--- config.mk ---
export PLATFORM = ihp-sg13g2
export DESIGN_NAME = ir_cmd_validator
export DESIGN_NICKNAME = d
export VERILOG_FILES = /design/src/rtl/ir_pkg.sv /design/src/rtl/ir_cmd_validator_hold_timer.sv /design/src/rtl/ir_cmd_validator.sv
export SDC_FILE = /design/constraint.sdc
export NUM_CORES = 1
export LEC_CHECK = 0
export BUFFER_PORTS_ARGS = -buffer_cell sg13g2_buf_2
export CORE_MARGIN = 20
export CORE_UTILIZATION = 35
export CTS_CLUSTER_SIZE = 7
export DETAILED_ROUTE_END_ITERATION = 10
export SLEW_MARGIN = 20
export SYNTH_ARGS = -nofsm -noshare
export SYNTH_HDL_FRONTEND = slang
export SYNTH_SLANG_ARGS = --single-unit
--- constraint.sdc ---
create_clock -name clk -period 1.99 [get_ports clk]
set_input_delay 0 -clock clk [delete_from_list [all_inputs] [get_ports clk]]
set_output_delay 0 -clock clk [all_outputs]
set_load 0.005 [all_outputs]
--- src/rtl/ir_pkg.sv ---
// Shared types and constants for the NEC IR command validator.
// Holds the FSM encoding, frame payload layout and default timing parameters.
package ir_pkg;

  localparam int unsigned CMD_W          = 8;
  localparam logic [CMD_W-1:0] NEC_INV_MASK = 8'hFF;
  localparam int unsigned TIMEOUT_DEF    = 5_400_000;  // 108 ms at 50 MHz
  localparam int unsigned REPEAT_MIN_DEF = 2;
  localparam int unsigned TW_DEF         = 23;

  typedef enum logic [1:0] {
    IDLE   = 2'd0,
    HELD   = 2'd1,
    SWITCH = 2'd2
  } ir_state_e;

  typedef struct packed {
    logic [CMD_W-1:0] cmd;
    logic [CMD_W-1:0] inv;
  } ir_frame_t;

  // A frame is intact when the inverted byte is the exact complement of the command.
  function automatic logic frame_ok(input ir_frame_t f);
    return (f.cmd ^ f.inv) == NEC_INV_MASK;
  endfunction

endpackage

--- src/rtl/ir_cmd_validator_hold_timer.sv ---
// Key-hold timer: counts cycles while enabled, clears on request.
// expired_o is registered so it is high exactly while count_o == TIMEOUT-1.
module hold_timer #(
  parameter int unsigned TW      = 23,
  parameter int unsigned TIMEOUT = 5_400_000
) (
  input  logic          clk,
  input  logic          reset,
  input  logic          clr_i,
  input  logic          en_i,
  output logic [TW-1:0] count_o,
  output logic          expired_o
);

  logic [TW-1:0] count_q, count_d;
  logic          expired_q, expired_d;

  always_comb begin
    count_d = count_q;
    if (clr_i) begin
      count_d = '0;
    end else if (en_i) begin
      count_d = count_q + TW'(1);
    end
    expired_d = (count_d == TW'(TIMEOUT - 1));
  end

  always_ff @(posedge clk) begin
    if (reset) begin
      count_q   <= '0;
      expired_q <= 1'b0;
    end else begin
      count_q   <= count_d;
      expired_q <= expired_d;
    end
  end

  assign count_o   = count_q;
  assign expired_o = expired_q;

endmodule

--- src/rtl/ir_cmd_validator.sv ---
// Validates decoded NEC command/inverse pairs and turns them into press,
// auto-repeat and release key events; counts corrupt frames.
module ir_cmd_validator
  import ir_pkg::*;
#(
  parameter int unsigned TIMEOUT    = TIMEOUT_DEF,
  parameter int unsigned REPEAT_MIN = REPEAT_MIN_DEF,
  parameter int unsigned TW         = TW_DEF
) (
  input  logic             clk,
  input  logic             reset,
  input  logic [CMD_W-1:0] comando,
  input  logic [CMD_W-1:0] comparador,
  input  logic             frame_done,
  output logic [CMD_W-1:0] key_code,
  output logic             key_valid,
  output logic             key_repeat,
  output logic             key_release,
  output logic             key_held,
  output logic             frame_err,
  output logic [7:0]       err_count
);

  localparam int unsigned RCW = (REPEAT_MIN < 2) ? 1 : $clog2(REPEAT_MIN + 1);

  ir_state_e        state_q, state_d;
  ir_frame_t        cap_q;
  logic             chk_v_q;
  logic [CMD_W-1:0] key_code_q, key_code_d;
  logic [CMD_W-1:0] pending_q, pending_d;
  logic [RCW-1:0]   rep_cnt_q, rep_cnt_d;
  logic [RCW-1:0]   rep_inc;
  logic             key_valid_q, key_valid_d;
  logic             key_repeat_q, key_repeat_d;
  logic             key_release_q, key_release_d;
  logic             key_held_q, key_held_d;
  logic             frame_err_q, frame_err_d;
  logic [7:0]       err_count_q, err_count_d;
  logic             ok_c, bad_c;
  logic             tmr_clr, tmr_en, tmr_expired;
  logic [TW-1:0]    tmr_count;

  hold_timer #(
    .TW      (TW),
    .TIMEOUT (TIMEOUT)
  ) u_hold_timer (
    .clk       (clk),
    .reset     (reset),
    .clr_i     (tmr_clr),
    .en_i      (tmr_en),
    .count_o   (tmr_count),
    .expired_o (tmr_expired)
  );

  // Capture stage: one-cycle check window behind each frame_done.
  always_ff @(posedge clk) begin
    if (reset) begin
      cap_q   <= '0;
      chk_v_q <= 1'b0;
    end else begin
      chk_v_q <= frame_done;
      if (frame_done) begin
        cap_q <= '{cmd: comando, inv: comparador};
      end
    end
  end

  assign ok_c    = chk_v_q & frame_ok(cap_q);
  assign bad_c   = chk_v_q & ~frame_ok(cap_q);
  assign rep_inc = (rep_cnt_q < RCW'(REPEAT_MIN)) ? rep_cnt_q + RCW'(1) : rep_cnt_q;

  always_comb begin
    state_d       = state_q;
    key_code_d    = key_code_q;
    pending_d     = pending_q;
    rep_cnt_d     = rep_cnt_q;
    key_valid_d   = 1'b0;
    key_repeat_d  = 1'b0;
    key_release_d = 1'b0;
    frame_err_d   = 1'b0;
    err_count_d   = err_count_q;
    tmr_clr       = 1'b1;
    tmr_en        = 1'b0;

    // Corrupt frames are counted everywhere except the one-cycle SWITCH slot.
    if (bad_c && (state_q != SWITCH)) begin
      frame_err_d = 1'b1;
      if (err_count_q != 8'hFF) begin
        err_count_d = err_count_q + 8'd1;
      end
    end

    unique case (state_q)
      IDLE: begin
        if (ok_c) begin
          key_code_d  = cap_q.cmd;
          key_valid_d = 1'b1;
          rep_cnt_d   = '0;
          state_d     = HELD;
        end
      end
      HELD: begin
        tmr_clr = 1'b0;
        tmr_en  = 1'b1;
        if (ok_c) begin
          tmr_clr = 1'b1;
          if (cap_q.cmd == key_code_q) begin
            rep_cnt_d    = rep_inc;
            key_repeat_d = (rep_inc >= RCW'(REPEAT_MIN));
          end else begin
            key_release_d = 1'b1;
            pending_d     = cap_q.cmd;
            state_d       = SWITCH;
          end
        end else if (tmr_expired) begin
          tmr_clr       = 1'b1;
          key_release_d = 1'b1;
          state_d       = IDLE;
        end
      end
      SWITCH: begin
        key_code_d  = pending_q;
        key_valid_d = 1'b1;
        rep_cnt_d   = '0;
        state_d     = HELD;
      end
      default: begin
        state_d = IDLE;
      end
    endcase

    key_held_d = (state_d != IDLE);
  end

  always_ff @(posedge clk) begin
    if (reset) begin
      state_q       <= IDLE;
      key_code_q    <= '0;
      pending_q     <= '0;
      rep_cnt_q     <= '0;
      key_valid_q   <= 1'b0;
      key_repeat_q  <= 1'b0;
      key_release_q <= 1'b0;
      key_held_q    <= 1'b0;
      frame_err_q   <= 1'b0;
      err_count_q   <= '0;
    end else begin
      state_q       <= state_d;
      key_code_q    <= key_code_d;
      pending_q     <= pending_d;
      rep_cnt_q     <= rep_cnt_d;
      key_valid_q   <= key_valid_d;
      key_repeat_q  <= key_repeat_d;
      key_release_q <= key_release_d;
      key_held_q    <= key_held_d;
      frame_err_q   <= frame_err_d;
      err_count_q   <= err_count_d;
    end
  end

  // The hold timer must sit at zero whenever no key is held.
  a_timer_idle_zero: assert property (@(posedge clk) disable iff (reset)
    (state_q == IDLE) |-> (tmr_count == '0));

  assign key_code    = key_code_q;
  assign key_valid   = key_valid_q;
  assign key_repeat  = key_repeat_q;
  assign key_release = key_release_q;
  assign key_held    = key_held_q;
  assign frame_err   = frame_err_q;
  assign err_count   = err_count_q;

endmodule

# After elaboration in Yosys (flattened, before gate mapping)
# Index checks and enable logic that the tools add are counted.
# classes
mux	23
n_eq_ne	10
reduce_logical	11
bitwise	7
n_lt_le_gt_ge	2
add_sub_neg	3
# ops
operator	n
$mux W23	2
$add A23 B1 Y23 const B	1
$eq A23 B23 Y1 const B	1
$mux W2	8
$pmux W8 S2	1
$pmux W2 S3	2
$add A8 B1 Y8 const B	1
$eq A8 B8 Y1	1
$eq A8 B8 Y1 const B	1
$mux W1	8
$mux W8	1
$ne A2 B2 Y1 const B	4
$ne A8 B8 Y1 const B	1
$xor A8 B8 Y8	1
$not A1 Y1	4
$reduce_and A2 Y1	2
$reduce_and A4 Y1	1
$reduce_bool A2 Y1	2
$reduce_or A4 Y1	1
$reduce_and A3 Y1	1
$reduce_bool A3 Y1	1
$add A2 B1 Y2 const B	1
$and A1 B1 Y1	2
$eq A2 B1 Y1 const B	1
7 further kinds	7
# totals
reg_bits	74
elab_cells	71
out_inout_bits	21

# Longest topological paths before layout
# Gate-level depths: netlist of run 1.
# logic_depth
depth_word	7
mapped_depth	7

# Cells and area by module
# Synthesis of run 1 repeated with hierarchy kept, for this count alone.
# hier_totals
hier_cells	413
hier_area_um2	7174.0
# modules_own_cells
mod	seq_area_each_um2	area_per_inst_um2	n_inst	cells_per_inst
ir_cmd_validator	2449.4	4824.4	1	275
hold_timer	1175.7	2349.6	1	138

# Worst setup path after synthesis of run 1
# OpenSTA, ideal clock, no wires.
# synth_path
path_type	flip-flop to flip-flop
start	reg state_q[0]
end	reg u_hold_timer.expired_q (netlist: u_hold_timer.expired_o)
setup_slack_ns	0.507
required_ns	1.870
arrival_ns	1.363
setup_ns	0.120
path_stages_with_launch	7
path_cell_list	dfrbpq_1 > nor2b_2 > nand4_1 > nor4_2 > nand4_1 > a221oi_1 > and4_1
# synth_via
elab_chain_cells	5
word_cells_on_any_way	6
classes_between	2 x eq/ne; 4 x mux
# synth_rtl
element	line_no	source
from (decl)	ir_cmd_validator.sv:26	ir_state_e state_q, state_d;
from (signal assigned)	ir_cmd_validator.sv:148	state_q <= state_d;
$eq A2 B1 Y1 (*)	ir_cmd_validator.sv:93	unique case (state_q)
$mux W1	ir_cmd_validator.sv:93	
$mux W23	ir_cmd_validator_hold_timer.sv:22	end else if (en_i) begin
$mux W23 (*)	ir_cmd_validator_hold_timer.sv:20	if (clr_i) begin
$eq A23 B23 Y1 (*)	ir_cmd_validator_hold_timer.sv:25	expired_d = (count_d == TW'(TIMEOUT - 1));
to (signal assigned)	ir_cmd_validator_hold_timer.sv:34	expired_q <= expired_d;
to (decl)	ir_cmd_validator_hold_timer.sv:16	logic expired_q, expired_d;
# Every way passes the cells marked *; elsewhere a longest branch is shown, timed or not.
# A chain may end at the register's enable or synchronous reset.

# Worst setup path in the final report of run 1
# Ends and elaborated chain as after synthesis.

==> flow_summary.json, run 1 <==
{
  "grt_pass1_vias": 3130,
  "drt_wl_total_mm": 11.68,
  "die_h_um": 178.3,
  "setup_viol": 0,
  "num_vias": 2901,
  "hold_viol_final": 0,
  "cts_buffers": 17,
  "cp_max_fo": 7,
  "end_kind": "flip-flop",
  "drv_slew": 0,
  "worst_slew_pin_slew_ps": 438.8,
  "cts_sinks": 74,
  "synth_cell_types": 28,
  "area_growth_pct": 26.31,
  "vias_per_cell": 5.218,
  "drc": 0,
  "rsz0062_at_grt": "no",
  "drive_above_1_share": 0.1043,
  "syn-cell-area_um2": 6695,
  "clkLatencyLatePin_ps": 330,
  "htreeDepth": 4,
  "irDropWorstVdd_mv": 3.131,
  "placedCellCount": 507,
  "metal4_length_um": 134,
  "skew_ps": 6.423,
  "n_antenna_cell": 0,
  "cts.path.max_buffers": 2,
  "core_um2": 18230,
  "wl_metal2_mm": 6.456,
  "max_freq_mhz": 612.5,
  "netlist_instances": 391,
  "tapCellCount": 0,
  "grt_max_degree": 17,
  "die_w_um": 178.3,
  "dp_hpwl_mm": 8.701,
  "p_per_area_nw_per_um2": 376.6,
  "layout.nets": 571,
  "cts_tree": "built",
  "critPathKind": "flip-flop to flip-flop",
  "max_slew_margin": 0.8250,
  "synth-seq-area-share": 0.5415,
  "drv_fanout": 1,
  "yosys-top-cells-area": "dfrbpq_1 54%, nor2_1 6.2%, xor2_1 5.2%, nand2_1 4.9%, a21oi_1 4.3%",
  "first_pass_iters": 4,
  "yosysWarnings": 1,
  "startpoint_type": "flip-flop",
  "ys_seq_elements": 74,
  "antenna_found_initial": 0,
  "wl_per_cell_um": 21.01,
  "synth_top_area_share": 0.5415,
  "required_ps": 2200,
  "numPortBuffers": 39,
  "hold_class": "primary input to flip-flop",
  "grt_first_pass_wirelength_mm": 19.12,
  "ant_nets": 0,
  "violations": "fanout limit",
  "fp.dieArea_um2": 31790,
  "total_power_mw": 3.185,
  "arrival_ps": 1840,
  "track_usage": 0.05300,
  "io_pins": 40,
  "maxCapViolations": 0,
  "tns_ps": 0,
  "clockRootBuffer": "buf_4",
  "gr-total-overflow": 0,
  "first_iter_violations": 118,
  "start_util": 0.3673,
  "rows": 35,
  "synth_area_leader_cell": "dfrbpq_1",
  "whs_ps": 27.04,
  "final_cells": 556,
  "place_congestion": 0.5226,
  "leakage_nw": 645.6,
  "wl_metal3_mm": 5.087,
  "status": "finished with violations",
  "avgSynthCellArea_um2": 17.12,
  "path_clk_slew_ps": 30,
  "period_share": 0.8204,
  "fin_crit_ps": 1633,
  "final_cell_mix": "74 x dfrbpq_1, 74 x tiehi, 57 x nor2_1, 45 x nand2_1, 39 x buf_2"
}
==> critical path: stages (launching register included) <==
cell	delay, ps
dfrbpq_1	250
nor2b_2	180
nand4_1	310
nor3_1	310
nand4_1	240
nand2b_1	80
and4_1	150
==> area by class of cell <==
cell class / count / area [um2]
clock inverter: 6 / 32.66
sequential: 74 / 3625
multi-input combinational: 291 / 2896
inverter: 8 / 43.55
clock buffer: 17 / 391.9
tie: 74 / 537.1
fill: 1099 / 9769
timing repair buffer: 86 / 930.8
==> synthesized netlist by cell type <==
cell type  instances
a21o_1             3
a21oi_1           32
a221oi_1           2
a22oi_1            1
and2_1             6
and3_1             4
and4_1             5
buf_1             17
dfrbpq_1          74
inv_1              8
mux2_1             8
nand2_1           45
nand2b_1          21
nand3_1           12
nand3b_1           1
nand4_1           11
nor2_1            57
nor2b_1            6
nor2b_2            1
nor3_1            15
nor4_1            13
nor4_2             1
o21ai_1            2
or2_1              1
or4_1              1
tiehi              1
xnor2_1           19
xor2_1            24
==> flip-flops by register name, summed over array words and instances (netlist names) <==
register / flops
key_held: 1
chk_v_q: 1
cap_q: 16
key_valid: 1
err_count: 8
rep_cnt_q: 2
state_q: 2
key_repeat: 1
pending_q: 8
u_hold_timer.expired_o: 1
u_hold_timer.count_o: 23
frame_err: 1
key_code: 8
key_release: 1
==> metrics by stage <==
| stage | utilization | cell area (um2) | setup slack, ps |
|---|---|---|---|
| 2_1_floorplan | - | 7225 | 507.4 |
| 3_5_place_dp | 0.4174 | 7608 | 363.3 |
| 5_1_grt | 0.4640 | 8457 | 168.2 |
| 3_3_place_gp | 0.4174 | 7608 | 439.8 |
| 6_report | 0.4640 | 8457 | 357.3 |
| 4_1_cts | 0.4640 | 8457 | 344.9 |
==> per-layer routing <==
metal | track usage | vias to the layer above | part of all wire
Metal5 | 0 | - | 0
Metal4 | 0 | 0 | 0.011
Metal3 | 0.08588 | 28 | 0.44
Metal2 | 0.1312 | 1242 | 0.55
Metal1 | - | 1631 | -
==> kinds of logic after synthesis <==
group                  Yosys count  synth area share
AO/OA/AOI/OAI                   40           0.05772
XOR/XNOR                        43           0.09323
multiplexers                     8           0.02168
other                            1          0.001084
buffers and inverters           25           0.02493
AND/OR/NAND/NOR                200            0.2599
flip-flops                      74            0.5415
==> worst paths after layout <==
path,from,endpoint,slack [ps],cells past startpoint
setup / recovery,state_q[0],u_hold_timer.expired_o,360,6
setup reg to reg,state_q[0],u_hold_timer.expired_o,360,6
hold / removal,frame_done,cap_q[9],30,4
hold reg to reg,pending_q[0],pending_q[0],300,2
==> timing repair <==
action,4_1_cts,5_1_grt
hold endpoints to repair,21,0
setup buffers,0,0
hold buffers,26,0
gates resized for setup,0,0
endpoints found under the setup margin,0,0
==> report_power, final <==
| group | switching, mW | internal (mW) | total (mW) |
|---|---|---|---|
| sequential | 0.0152 | 2.04 | 2.05 |
| combinational | 0.0595 | 0.0674 | 0.127 |
| clock | 0.393 | 0.614 | 1.01 |
| total | 0.468 | 2.72 | 3.19 |
Note: power is estimated with default switching activity, not from simulation.
==> run 2: changes to the inputs <==
Settings changed: ABC_AREA set to 1.
Clock period 1.99 ns to 1.55 ns, I/O delays scaled along.
==> run 2 against run 1 <==
Against the previous run: the flow still finishes with violations (fanout limit); area after synthesis shrank 0.73%; first-iteration DRC count fell by 5.1%; sequential share of layout area is 0.18 points higher; final cell count increased by 9.0%; wire length fell by 1.8%; clock skew about the same; worst setup slack worse by 240 ps; flip-flop and latch count did not move; largest power group unchanged.
==> flow_summary.json, run 2 <==
{
  "cts_buffers": 17,
  "yosysWarnings": 1,
  "required_ps": 1750,
  "largest_register_ffs": 23,
  "synth_cell_types": 25,
  "max_freq_mhz": 698.1,
  "final_cells": 606,
  "tapCellCount": 0,
  "setup_slack_ps": 117.5,
  "die_w_um": 177.8,
  "gr-total-overflow": 0,
  "cts_sinks": 74,
  "yosys-top-cells-area": "dfrbpq_1 55%, nor2_1 7.2%, a21oi_1 6.6%, nand2_1 5.6%, o21ai_1 4.6%",
  "arrival_ps": 1640,
  "start_util": 0.3659,
  "p_per_area_nw_per_um2": 487.2,
  "reg2reg_from": "state_q[0]",
  "ant_nets": 0,
  "cts.path.max_buffers": 2,
  "die_h_um": 177.8,
  "total_power_mw": 4.104,
  "synth_top_area_share": 0.5455,
  "netlist_instances": 436,
  "n_antenna_cell": 0,
  "startpoint_type": "flip-flop",
  "worst_slew_pin_slew_ps": 211.6,
  "clkLatencyLatePin_ps": 330,
  "grt_first_pass_wirelength_mm": 18.35,
  "setup_viol": 0,
  "worstSetupEndpoint": "u_hold_timer.expired_o",
  "worst-r2r-cell-count": 11,
  "vias_per_cell": 5.117,
  "first_iter_violations": 112,
  "metal4_length_um": 186,
  "hold_class": "primary input to flip-flop",
  "rsz0062_at_grt": "yes",
  "synth_most_common_cell": "dfrbpq_1",
  "grt_max_degree": 17,
  "drive_above_1_share": 0.1122,
  "htreeDepth": 4,
  "path_clk_slew_ps": 30,
  "status": "finished with violations",
  "grt_pass1_vias": 3126,
  "dp_hpwl_mm": 8.996,
  "hold_viol_final": 0,
  "skew_ps": 6.004,
  "r2r_setup_slack_ps": 120,
  "wl_metal2_mm": 6.246,
  "rows": 35,
  "irDropWorstVdd_mv": 5.463,
  "timing.rr.end": "u_hold_timer.expired_o",
  "wl_per_cell_um": 18.93,
  "io_pins": 40,
  "syn-cell-area_um2": 6646,
  "leakage_nw": 648.0,
  "wl_metal3_mm": 5.040,
  "ys_top_cells_by_count": "74 x dfrbpq_1, 66 x nor2_1, 56 x inv_1, 51 x nand2_1, 48 x a21oi_1",
  "avgSynthCellArea_um2": 15.24,
  "final_cell_mix": "74 x dfrbpq_1, 74 x tiehi, 66 x nor2_1, 61 x inv_1, 51 x nand2_1",
  "p_int_mw": 3.485,
  "cp_max_fo": 7,
  "fin_crit_ps": 1432,
  "switching_power_mw": 0.6181,
  "ys_seq_elements": 74,
  "synth_flop_cell": "dfrbpq_1",
  "clockPowerShare": 0.316,
  "layout.nets": 621,
  "power_frac_seq": 0.643,
  "first_pass_iters": 4,
  "p_comb_frac": 0.042,
  "whs_ps": 219.2,
  "maxCapViolations": 0,
  "area_growth_pct": 26.73,
  "drc": 0,
  "cts_tree": "built",
  "numPortBuffers": 39,
  "drv_slew": 0,
  "period_share": 0.9242,
  "clockRootBuffer": "buf_4",
  "dp_slack_ps": 74.25,
  "place_congestion": 0.5247,
  "drv_fanout": 1,
  "antenna_found_initial": 0,
  "end_kind": "flip-flop",
  "placedCellCount": 562,
  "track_usage": 0.05082,
  "crit_start": "state_q[0]",
  "drt_wl_total_mm": 11.47,
  "violations": "fanout limit",
  "max_slew_margin": 0.9156,
  "fp.dieArea_um2": 31610,
  "swShare": 0.1506,
  "synth-seq-area-share": 0.5455,
  "critPathKind": "flip-flop to flip-flop",
  "post-route-util": 0.4637,
  "synth_area_leader_cell": "dfrbpq_1",
  "num_vias": 3101,
  "core_um2": 18160
}
run 2: changes by cell type after synthesis, moves of 9 or more:
cell	before	now
nor2_1	57	66
a21oi_1	32	48
o21ai_1	2	34
xnor2_1	19	7
inv_1	8	56
nor4_1	13	3
nand2b_1	21	5
run 2: power groups by stage:
stage / logic (mW) / registers (mW) / clock network [mW]
detailed placement: 0.135 / 2.66 / 0
global placement: 0.134 / 2.66 / 0
finish: 0.172 / 2.64 / 1.29
CTS: 0.167 / 2.64 / 1.33
floorplan: 0.0951 / 2.66 / 0
global route: 0.192 / 2.64 / 1.41
run 2: layout make-up:
type	instances	area [um2]
repair buffers	86	889.1
tie cells	74	537.1
multi-input cells	292	2629
flip-flops and latches	74	3625
inverters	57	317.5
fillers	1085	9740
clock inverters	6	32.66
clock buffers	17	391.9
run 2: kinds of logic after synthesis:
| kind of cell | Yosys count | share of synthesized area |
|---|---|---|
| AOI/OAI and AO/OA | 83 | 0.1136 |
| other | 1 | 0.001092 |
| and+or+nand+nor | 186 | 0.2290 |
| DFF | 74 | 0.5455 |
| xor gates and xnor gates | 23 | 0.05023 |
| buffers and inverters | 69 | 0.06061 |
run 2: timing repair:
item	in CTS	in global routing
hold buffers	20	0
setup buffers	0	1
setup endpoints to repair	0	16
resized for setup	0	5
endpoints found under the hold margin	23	0
run 2: critical path, stage by stage, from the launching register on:
cell and delay [ps]:
dfrbpq_1 220, nand3_1 170, nor3_2 130, buf_4 150, nand3_1 120, nand2b_1 70
nand2_1 70, nor2_1 90, nand2_1 70, nor2_1 70, nand2_1 70, nor3_2 70
run 2: per-stage QoR:
stage	area [um2]	setup TNS [ps]
finish	8422	0
global route	8422	-9.516
CTS	8388	0
detailed placement	7637	0
global placement	7637	0
floorplan	7176	0
run 2: worst min-delay path by stage:
stage / end / slack [ps] / cells after the start / start
6_report: cap_q[1] / 220 / 4 / comparador[1]
5_1_grt: cap_q[7] / 190 / 4 / comparador[7]
2_1_floorplan: cap_q[0] / 100 / 2 / comparador[0]
3_5_place_dp: cap_q[0] / 170 / 3 / comparador[0]
3_3_place_gp: cap_q[0] / 170 / 3 / comparador[0]
4_1_cts: cap_q[1] / 200 / 4 / comparador[1]
run 2: layer usage:
metal	vias to the layer above	global-route usage	share of wire
Metal5	-	0	0
Metal4	0	0	0.016
Metal3	35	0.08245	0.44
Metal2	1336	0.1257	0.54
Metal1	1730	-	-
